### src/rtl/down_counter_4_bit.sv
// Loadable down counter / interval timer with one-cycle terminal-count pulse
// and optional auto-reload for periodic tick generation.
module down_counter_4_bit #(
  parameter int WIDTH = 4
) (
  input  logic             clk,
  input  logic             reset,
  input  logic             set,
  input  logic [WIDTH-1:0] in,
  input  logic             en,
  input  logic             reload_mode,
  output logic [WIDTH-1:0] out,
  output logic             tc,
  output logic             busy
);

  typedef enum logic [1:0] {IDLE, RUN, DONE} state_t;

  state_t           state_q, state_d;
  logic [WIDTH-1:0] out_q, out_d;
  logic [WIDTH-1:0] reload_val_q, reload_val_d;
  logic             tc_q, tc_d;
  logic             busy_q, busy_d;

  always_comb begin
    state_d      = state_q;
    out_d        = out_q;
    reload_val_d = reload_val_q;
    tc_d         = 1'b0;
    if (set) begin
      // A zero load parks in IDLE so it can never expire.
      out_d        = in;
      reload_val_d = in;
      state_d      = (in != '0) ? RUN : IDLE;
    end else if (state_q == RUN && en) begin
      if (out_q > WIDTH'(1)) begin
        out_d = out_q - WIDTH'(1);
      end else begin
        tc_d = 1'b1;
        if (reload_mode) begin
          out_d = reload_val_q;
        end else begin
          out_d   = '0;
          state_d = DONE;
        end
      end
    end
    busy_d = (state_d == RUN);
  end

  always_ff @(posedge clk or posedge reset) begin
    if (reset) begin
      state_q      <= IDLE;
      out_q        <= '0;
      reload_val_q <= '0;
      tc_q         <= 1'b0;
      busy_q       <= 1'b0;
    end else begin
      state_q      <= state_d;
      out_q        <= out_d;
      reload_val_q <= reload_val_d;
      tc_q         <= tc_d;
      busy_q       <= busy_d;
    end
  end

  assign out  = out_q;
  assign tc   = tc_q;
  assign busy = busy_q;

endmodule
### config.mk
export PLATFORM = ihp-sg13g2
export DESIGN_NAME = down_counter_4_bit
export DESIGN_NICKNAME = d
export VERILOG_FILES = /design/src/rtl/down_counter_4_bit.sv
export SDC_FILE = /design/constraint.sdc
export NUM_CORES = 1
export LEC_CHECK = 0
export ABC_AREA = 1
export ABC_CLOCK_PERIOD_IN_PS = 2100
export BUFFER_PORTS_ARGS = -buffer_cell sg13g2_buf_2
export CAP_MARGIN = 5
export CORE_AREA = 18 18 81 84
export DETAILED_ROUTE_END_ITERATION = 8
export DIE_AREA = 0 0 99 102
export PLACE_DENSITY = 0.53
export SLEW_MARGIN = 10
export SYNTH_ARGS = -nofsm -noshare
export SYNTH_HDL_FRONTEND = slang
export SYNTH_SLANG_ARGS = --single-unit
### constraint.sdc
create_clock -name clk -period 2.1 [get_ports clk]
set_input_delay 0.21 -clock clk [delete_from_list [all_inputs] [get_ports clk]]
set_output_delay 0.21 -clock clk [all_outputs]
set_load 0.01 [all_outputs]
Word-level counts from Yosys, hierarchy flattened. Cells that the tools add are included.

Input port bits: 9. Register bits: 12. Logic and storage cells: 24. Output and inout bits: 6.

Muxes and demuxes: 12. Reduce and logical (&&, ||, !) cells: 3. Eq/ne operators: 2. $add $sub $neg: 1. Magnitude comparators: 1.

Operators with widths (count): two-way mux 4 bit (4); two-way mux 2 bit (4); equality test 2 x 1 -> 1 bit (second input constant) (2); > comparator 4 x 1 -> 1 bit (second input constant) (1); two-way mux 1 bit (4); nonzero test 4 bit (1); subtractor 4 x 1 -> 4 bit (second input constant) (1); nonzero test 2 bit (1); logical AND 1 bit (1).

Longest topological paths before layout. Gate-level depths: netlist of the first run.

Word-level depth: 5. Mapped depth: 7.

Worst setup path after synthesis of the first run. No wires, ideal clock.

Kind: register -> register. Start point: register out_q[1], in the netlist out[1]. End point: register out_q[2], in the netlist out[2]. Period minus slack after synthesis: 0.740 ns. Path buffers: 0. Arrival time: 0.616 ns. Data required time: 1.976 ns. Setup time: 0.124 ns. Path slack: 1.360 ns. Stages on the path, launching flop included: 6. Cell sequence: dfrbpq_1 -> nor2_1 -> nand2_1 -> nor2_2 -> nand2_1 -> a21oi_1.

Longest elaborated chain between the ends: 4. Elaborated cells between the ends (all ways): 5. Those cells by class: add/sub: 1; order compare: 1; mux: 3.

RTL lines: start, declared (RTL line 20) `logic [WIDTH-1:0] out_q, out_d;`; start signal, assigned (RTL line 60) `out_q <= out_d;`; subtractor 4 x 1 -> 4 bit or > comparator 4 x 1 -> 1 bit (tied branches) (RTL line 37, 36); two-way mux 4 bit (*) (RTL line 36) `if (out_q > WIDTH'(1)) begin`; two-way mux 4 bit (*) (RTL line 35) `end else if (state_q == RUN && en) begin`; two-way mux 4 bit (*) (RTL line 30) `if (set) begin`.

Mark *: on every way between the ends. The rest lies on a longest branch, timed or not. The select of a mux whose other input is x is not followed. A chain may end at the register's enable or synchronous reset.

Final worst setup path of the first run. Ends and elaborated chain as after synthesis.

==> results of run 1 <==
==> cells in the final DEF (no fill, tap or decap) <==
master / synthesis / routed
inv_1: 11 / 11
nand2_2: 2 / 2
buf_2: 0 / 17
buf_1: 0 / 3
xnor2_1: 1 / 1
nor3_2: 1 / 1
a21oi_2: 2 / 2
nand3_1: 7 / 7
nor2b_1: 3 / 3
nor3_1: 3 / 3
inv_4: 1 / 1
a21oi_1: 3 / 3
nor2_1: 7 / 7
o21ai_1: 7 / 7
and2_1: 1 / 1
nand2_1: 14 / 14
dfrbpq_1: 12 / 12
nor2_2: 1 / 1
inv_8: 1 / 1
==> power by group through the flow <==
stage / sequential [mW] / clock [mW] / combinational (mW)
3_5_place_dp: 0.353 / 0 / 0.0786
6_report: 0.348 / 0.0724 / 0.0774
2_1_floorplan: 0.354 / 0 / 0.0482
5_1_grt: 0.351 / 0.0839 / 0.0896
3_3_place_gp: 0.354 / 0 / 0.0793
4_1_cts: 0.348 / 0.0779 / 0.0789
==> kinds of logic after synthesis <==
family                 count (synthesis)  synth area share
buffers and inverters                 14            0.0967
XOR/XNOR                               1            0.0125
AND/OR/NAND/NOR                       39             0.282
AO/OA/AOI/OAI                         12             0.103
flip-flops                            12             0.505
==> layout make-up <==
cell class              count  area [um^2]  share of cell area
clock buffers               3         27.2              0.0207
inverters                  13         88.9              0.0676
multi-input cells          52          463               0.352
flip-flops and latches     12          588               0.447
repair buffers             17          149               0.113
==> worst max-delay path, stage by stage, from the launching register on <==
cell and delay (ns):
dfrbpq_1 0.26, nor2_1 0.08, nand2_1 0.12, nor2_2 0.11
nand2_1 0.07, a21oi_1 0.07
==> metrics by stage <==
step                      area, um^2  cells  worst slack, ns  hold WS (ns)   util
after floorplan                 1160     78             1.36         0.269      -
after global routing            1320     97             1.15         0.247  0.328
after global placement          1290     94             1.23         0.289  0.321
final                           1320     97             1.26         0.240  0.328
after detailed placement        1290     94             1.22         0.290  0.321
after CTS                       1320     97             1.27         0.233  0.328
==> sequential cells by signal (all words and copies together) (netlist names) <==
signal,flops
out,4
reload_val_q,4
state_q,2
busy,1
tc,1
==> worst paths after layout <==
path                              endpoint  slack, ns
setup / recovery                    out[2]       1.26
hold / removal             reload_val_q[0]       0.24
setup reg to reg                    out[2]       1.26
hold reg to reg            reload_val_q[2]       0.31
max in group asynchronous           out[3]       1.47
min in group asynchronous  reload_val_q[2]       0.37
==> routing by layer <==
layer / wire length, um / part of all wire
Metal5: 0 / 0
Metal4: 35 / 0.018
Metal3: 1000 / 0.53
Metal2: 855 / 0.45
==> results.sh, run 1 <==
export IMPL_status="finished, final reports clean"
export IMPL_drt_wl_total_mm=1.89
export IMPL_peakVddDrop_uv=1430
export IMPL_p_sw_mw=0.104
export IMPL_rr_startpoint="out[1]"
export IMPL_syn_area_um2=1160
export IMPL_finalCritPeriodShare=0.402
export IMPL_path_clk_slew_ns=0.06
export IMPL_ys_seq_area_frac=0.505
export IMPL_netlist_top_cells_area="dfrbpq_1 51%, nand2_1 8.7%, nand3_1 5.5%, o21ai_1 5.5%, inv_1 5.1%"
export IMPL_worstSetupPathType="flip-flop to flip-flop"
export IMPL_nets=108
export IMPL_grt_use_metal3=0.0580
export IMPL_grt_usage=0.0306
export IMPL_rsz0062_at_grt="no"
export IMPL_start_util=0.290
export IMPL_ys_flop_type="dfrbpq_1"
export IMPL_clkPwrFrac=0.145
export IMPL_root_buffer="buf_2"
export IMPL_cts_htree_levels=1
export IMPL_grt_start_max_net_pins=9
export IMPL_synth_seq_cells=12
export IMPL_clk_latency_ns=0.16
export IMPL_finClkSkew_ns=0.000658
export IMPL_dp_hpwl_mm=1.56
export IMPL_maxSlewHeadroom=0.924
export IMPL_synth_top_area_share=0.505
export IMPL_ctsHoldBuffers=0
export IMPL_cts_resized=0
export IMPL_fillers=283
export IMPL_r2r_cells=5
export IMPL_pwr_density_cell_nw_per_um2=379
export IMPL_wl_per_cell_um=19.5
export IMPL_switching_share=0.208
export IMPL_yosysMostFrequentCell="nand2_1"
export IMPL_top_usage_layer="Metal2"
export IMPL_die_w_um=99
export IMPL_drv_fanout=0
export IMPL_tns_ns=0
export IMPL_yosysWarnings=1
export IMPL_setup_viol=0
export IMPL_synth_top_cells_by_count="14 x nand2_1, 12 x dfrbpq_1, 11 x inv_1"
export IMPL_pwr_share_comb=0.156
export IMPL_globalplace_congestion=0.495
export IMPL_fmax_mhz=1190
export IMPL_tap_cell_count=0
export IMPL_synthCells=78
export IMPL_antenna_found_initial=0
export IMPL_maxCapViolations=0
export IMPL_finalPower_mw=0.498
export IMPL_yosysUniqueCellTypes=18
export IMPL_die_h_um=102
export IMPL_core_um2=4010
export IMPL_grt_pass1_wl_mm=3.37
export IMPL_syn_mean_instance_area_um2=14.9
export IMPL_dr_first_iter_drc_count=68
export IMPL_pwr_share_seq=0.699
export IMPL_cts_made_buffers=3
export IMPL_vias=537
export IMPL_whs_path_depth=3
export IMPL_cts_tree="done"
export IMPL_drive_gt1_frac=0.258
export IMPL_yosysTopAreaCell="dfrbpq_1"
export IMPL_grtUsagemetal2=0.0644
export IMPL_cts_setup_buffers=0
export IMPL_numPortBuffers=14
export IMPL_hold_path_startpoint="in[0]"
export IMPL_cts_sinks=12
export IMPL_startpoint="out[1]"
export IMPL_p_leak_nw=171
export IMPL_crit_fanout=7
export IMPL_grt_pass1_vias=604
export IMPL_detail_route_antenna_nets=0
export IMPL_end_kind="flip-flop"
export IMPL_report_final_slew_viol_count=0
export IMPL_worstHoldPathType="primary input to flip-flop"
export IMPL_hold_viol=0
export IMPL_diodes=0
export IMPL_worst_pin_slew_ns=0.191
export IMPL_cts_buffer_depth=2
export IMPL_cp_required_ns=2.15
export IMPL_use_metal4=0
export IMPL_final_min_clock_period_ns=0.843
export IMPL_worst_ep_arrival_time_ns=0.89
export IMPL_viasPerCell=5.54
export IMPL_io_pins=15
export IMPL_area_growth_pct=13.1
export IMPL_row_count=17
export IMPL_syn_num_nets=87
export IMPL_drt_first_pass_iters=4
export IMPL_die_area_um2=10100
export IMPL_drc=0
export IMPL_cellInternalPower_mw=0.394
export IMPL_start_kind="flip-flop"
export IMPL_grt_overflow_total=0
Note: power is estimated with default switching activity, not from simulation.
==> run 2, diff against run 1 <==
--- a/config.mk
+++ b/config.mk
@@ -6,7 +6,7 @@
 export NUM_CORES = 1
 export LEC_CHECK = 0
 export ABC_AREA = 1
-export ABC_CLOCK_PERIOD_IN_PS = 2100
+export ABC_CLOCK_PERIOD_IN_PS = 800
 export BUFFER_PORTS_ARGS = -buffer_cell sg13g2_buf_2
 export CAP_MARGIN = 5
 export CORE_AREA = 18 18 81 84
==> constraint.sdc (replaced) <==
create_clock -name clk -period 0.8 [get_ports clk]
set_input_delay 0.08 -clock clk [delete_from_list [all_inputs] [get_ports clk]]
set_output_delay 0.08 -clock clk [all_outputs]
set_load 0.01 [all_outputs]
==> results.sh, run 2 (synthesis results as in run 1) <==
export IMPL_instances_no_fill=104
export IMPL_final_min_clock_period_ns=0.753
export IMPL_fmax_mhz=1330
export IMPL_cpLargestDelayFamily="simple AND/OR/NAND/NOR gates"
export IMPL_path_clk_slew_ns=0.07
export IMPL_maxSlewHeadroom=0.925
export IMPL_maxCapViolations=0
export IMPL_tap_cell_count=0
export IMPL_crit_fanout=5
export IMPL_row_count=17
export IMPL_worst_ep_arrival_time_ns=0.81
export IMPL_grt_usage=0.0319
export IMPL_cts_buffer_depth=2
export IMPL_drive_gt1_frac=0.356
export IMPL_ctsHoldBuffers=0
export IMPL_hold_path_startpoint="in[0]"
export IMPL_report_final_slew_viol_count=0
export IMPL_globalplace_congestion=0.498
export IMPL_setup_viol=0
export IMPL_design_area_um2=1420
export IMPL_root_buffer="buf_2"
export IMPL_diodes=0
export IMPL_cts_sinks=12
export IMPL_grt_overflow_total=0
export IMPL_wl_per_cell_um=20.0
export IMPL_finClkSkew_ns=0.00173
export IMPL_slowest_delay_ns=0.22
export IMPL_peakVddDrop_uv=4390
export IMPL_viasPerCell=5.21
export IMPL_io_pins=15
export IMPL_die_h_um=102
export IMPL_cts_made_buffers=3
export IMPL_cp_slowest_cell="dfrbpq_2"
export IMPL_finalCritPeriodShare=0.942
export IMPL_drv_fanout=0
export IMPL_pwr_density_cell_nw_per_um2=964
export IMPL_die_area_um2=10100
export IMPL_dr_first_iter_drc_count=43
export IMPL_worst_pin_slew_ns=0.188
export IMPL_start_util=0.290
export IMPL_final_cell_mix="18 x buf_2, 12 x nand2_1, 11 x inv_1"
export IMPL_cp_required_ns=0.86
export IMPL_rsz0062_at_grt="yes"
export IMPL_crit_chain="nor3_2 > nand3_1 > nand2_1 > nand2_2 > nor2b_1"
export IMPL_cts_tree="done"
export IMPL_nets=115
export IMPL_r2r_end="busy"
export IMPL_die_w_um=99
export IMPL_dp_hpwl_mm=1.74
export IMPL_drt_first_pass_iters=4
export IMPL_layout_cells_most_common="buf_2"
export IMPL_end_kind="flip-flop"
export IMPL_grt_start_max_net_pins=8
export IMPL_rr_startpoint="out[2]"
export IMPL_numPortBuffers=14
export IMPL_start_kind="flip-flop"
export IMPL_vias=542
export IMPL_worstHoldPathType="primary input to flip-flop"
export IMPL_p_leak_nw=166
export IMPL_hold_viol=0
export IMPL_min_to="reload_val_q[0]"
export IMPL_drc=0
export IMPL_dp_cells=99
export IMPL_r2r_slack_ns=0.05
export IMPL_status="finished, final reports clean"
export IMPL_grt_pass1_wl_mm=3.41
export IMPL_drt_wl_total_mm=2.08
export IMPL_antenna_found_initial=0
export IMPL_clk_latency_ns=0.16
export IMPL_crit_buf_inv=0
export IMPL_cts_htree_levels=1
export IMPL_detail_route_antenna_nets=0
export IMPL_grt_pass1_vias=598
export IMPL_worstSetupPathType="flip-flop to flip-flop"
export IMPL_place_area_um2=1340
export IMPL_whs_path_depth=3
export IMPL_area_growth_pct=21.7
export IMPL_r2r_cells=5
export IMPL_whs_ns=0.107
export IMPL_core_um2=4010
run 2: final cells by class:
class / instances / area [um^2]
flip-flops and latches: 12 / 597
fillers: 281 / 2590
inverters: 13 / 88.9
clock buffers: 3 / 27.2
multi-input cells: 52 / 477
repair buffers: 24 / 225
run 2: worst max-delay path by stage:
stage,start,cells past startpoint,end
2_1_floorplan,out[1],5,out[2]
3_3_place_gp,out[1],5,out[2]
3_5_place_dp,out[1],5,busy
4_1_cts,out[1],5,busy
5_1_grt,out[2],5,out[3]
6_report,out[2],5,busy
run 2: per-layer routing:
metal / up-vias / share of wire / routed length, um / track usage
Metal2: 225 / 0.49 / 1010 / 0.0710
Metal5: - / 0 / 0 / 0
Metal4: 0 / 0.031 / 65 / 0
Metal1: 309 / - / - / -
Metal3: 8 / 0.48 / 1000 / 0.0576
run 2: where the power goes:
part	switching, mW	total [mW]	internal, mW
Clock	0.119	0.194	0.0752
Sequential	0.0373	0.917	0.880
Combinational	0.137	0.253	0.116
run 2: tightest hold or removal path: stages:
cell	delay, ns
buf_2	0.06
nand2_1	0.05
o21ai_1	0.05
run 2: per-stage QoR:
| step | setup WS [ns] | total power [mW] | TNS [ns] | util |
|---|---|---|---|---|
| after floorplan | 0.0601 | 1.06 | 0 | - |
| after global placement | 0.0391 | 1.16 | 0 | 0.334 |
| after detailed placement | 0.0202 | 1.16 | 0 | 0.334 |
| after CTS | 0.000963 | 1.35 | 0 | 0.341 |
| after global routing | -0.0181 | 1.43 | -0.0392 | 0.353 |
| final | 0.0467 | 1.36 | 0 | 0.353 |
run 2: timing repair:
action	in CTS	in global routing
setup endpoints to repair	0	6
resized for setup	0	10
setup buffers	0	2
hold endpoints to repair	0	0
==> run 3, diff against run 2 <==
--- a/config.mk
+++ b/config.mk
@@ -6,13 +6,13 @@
 export NUM_CORES = 1
 export LEC_CHECK = 0
 export ABC_AREA = 1
-export ABC_CLOCK_PERIOD_IN_PS = 800
+export ABC_CLOCK_PERIOD_IN_PS = 900
 export BUFFER_PORTS_ARGS = -buffer_cell sg13g2_buf_2
 export CAP_MARGIN = 5
 export CORE_AREA = 18 18 81 84
 export DETAILED_ROUTE_END_ITERATION = 8
 export DIE_AREA = 0 0 99 102
-export PLACE_DENSITY = 0.53
+export PLACE_DENSITY = 0.5
 export SLEW_MARGIN = 10
 export SYNTH_ARGS = -nofsm -noshare
 export SYNTH_HDL_FRONTEND = slang
==> constraint.sdc (replaced) <==
create_clock -name clk -period 0.9 [get_ports clk]
set_input_delay 0.09 -clock clk [delete_from_list [all_inputs] [get_ports clk]]
set_output_delay 0.09 -clock clk [all_outputs]
set_load 0.01 [all_outputs]
==> results.sh, run 3 (synthesis results as in run 1) <==
export IMPL_status="finished, final reports clean"
export IMPL_grt_usage=0.0322
export IMPL_diodes=0
export IMPL_globalplace_congestion=0.456
export IMPL_dr_first_iter_drc_count=64
export IMPL_wl_per_cell_um=21.2
export IMPL_detail_route_antenna_nets=0
export IMPL_setup_viol=0
export IMPL_core_um2=4010
export IMPL_tns_ns=0
export IMPL_hold_viol=0
export IMPL_p_leak_nw=169
export IMPL_drv_fanout=0
export IMPL_cp_required_ns=0.95
export IMPL_grt_overflow_total=0
export IMPL_crit_chain="nor2_1 > nand2_2 > nor2_2 > nand2_1 > a21oi_1"
export IMPL_slowest_delay_ns=0.25
export IMPL_worst_ep_arrival_time_ns=0.86
export IMPL_clk_latency_ns=0.17
export IMPL_antenna_found_initial=0
export IMPL_dp_cells=95
export IMPL_instances_no_fill=98
export IMPL_cts_made_buffers=3
export IMPL_die_h_um=102
export IMPL_drc=0
export IMPL_cts_htree_levels=1
export IMPL_use_metal4=0
export IMPL_fmax_mhz=1230
export IMPL_fillers=289
export IMPL_grt_pass1_wl_mm=3.41
export IMPL_worstSetupPathType="flip-flop to flip-flop"
export IMPL_peakVddDrop_uv=6930
export IMPL_design_area_um2=1340
export IMPL_rsz0062_at_grt="no"
export IMPL_io_pins=15
export IMPL_root_buffer="buf_2"
export IMPL_whs_ns=0.117
export IMPL_dp_hpwl_mm=1.68
export IMPL_dr_wl_metal4_um=41
export IMPL_top_usage_layer="Metal2"
export IMPL_numPortBuffers=14
export IMPL_cts_buffer_depth=2
export IMPL_end_kind="flip-flop"
export IMPL_die_area_um2=10100
export IMPL_layout_cells_most_common="buf_2"
export IMPL_drive_gt1_frac=0.276
export IMPL_final_min_clock_period_ns=0.812
export IMPL_cts_sinks=12
export IMPL_grt_pass1_vias=568
export IMPL_drt_first_pass_iters=2
export IMPL_routed_wl_metal3_um=861
export IMPL_place_area_um2=1310
export IMPL_final_cell_mix="17 x buf_2, 13 x nand2_1, 12 x dfrbpq_1"
export IMPL_viasPerCell=5.47
export IMPL_wl_metal2_mm=1.18
export IMPL_grtUsagemetal2=0.0889
export IMPL_cpLargestDelayFamily="simple AND/OR/NAND/NOR gates"
export IMPL_report_final_slew_viol_count=0
export IMPL_pwr_density_cell_nw_per_um2=882
export IMPL_die_w_um=99
export IMPL_tap_cell_count=0
export IMPL_row_count=17
export IMPL_start_kind="flip-flop"
export IMPL_vias=536
export IMPL_path_clk_slew_ns=0.07
export IMPL_worstHoldPathType="primary input to flip-flop"
export IMPL_nets=109
export IMPL_maxSlewHeadroom=0.924
export IMPL_crit_buf_inv=0
export IMPL_cts_tree="done"
export IMPL_grt_start_max_net_pins=8
export IMPL_maxCapViolations=0
export IMPL_worst_pin_slew_ns=0.190
export IMPL_grt_use_metal3=0.0446
export IMPL_crit_fanout=6
export IMPL_area_growth_pct=15.4
export IMPL_drt_wl_total_mm=2.08
export IMPL_cp_slowest_cell="dfrbpq_1"
export IMPL_start_util=0.290
export IMPL_finalCritPeriodShare=0.903
export IMPL_finClkSkew_ns=0.00161
-- run 3: final timing paths --
kind,from,to,slack [ns],cells past startpoint
max,out[2],out[2],0.09,5
min,in[0],reload_val_q[0],0.12,3
max reg2reg,out[2],out[2],0.09,5
min reg2reg,reload_val_q[1],reload_val_q[1],0.30,2
max in group asynchronous,reset,tc,0.51,3
min in group asynchronous,reset,reload_val_q[2],0.27,2
-- run 3: per-layer routing --
layer   part of all wire  vias to the layer above
Metal1                 -                      299
Metal2              0.57                      231
Metal3              0.41                        6
Metal4             0.020                        0
Metal5                 0                        -
-- run 3: tightest hold or removal path, stage by stage --
cell and delay, ns:
buf_2 0.06, nand2_1 0.05, o21ai_1 0.05
-- run 3: final cells by class --
cell class              instances  area [um^2]  share of cell area
repair buffers                 18          172               0.128
inverters                      13         88.9              0.0662
multi-input cells              52          466               0.347
clock buffers                   3         27.2              0.0203
flip-flops and latches         12          588               0.438
-- run 3: stage by stage --
stage / setup slack (ns) / power (mW) / util
6_report: 0.0877 / 1.18 / 0.335
5_1_grt: 0.00154 / 1.24 / 0.335
4_1_cts: 0.0617 / 1.19 / 0.334
3_5_place_dp: 0.0912 / 1.02 / 0.327
3_3_place_gp: 0.0729 / 1.02 / 0.327
2_1_floorplan: 0.160 / 0.938 / -
-- run 3: power breakdown --
part | internal (mW) | switching (mW) | total (mW)
clock network | 0.0670 | 0.111 | 0.178
logic | 0.0860 | 0.112 | 0.198
registers | 0.773 | 0.0355 | 0.809
total | 0.926 | 0.258 | 1.18
-- run 3: repair_timing --
action	in CTS	in global routing
resized for setup	0	1
setup buffers	0	0
setup endpoints to repair	0	1
hold buffers	0	0
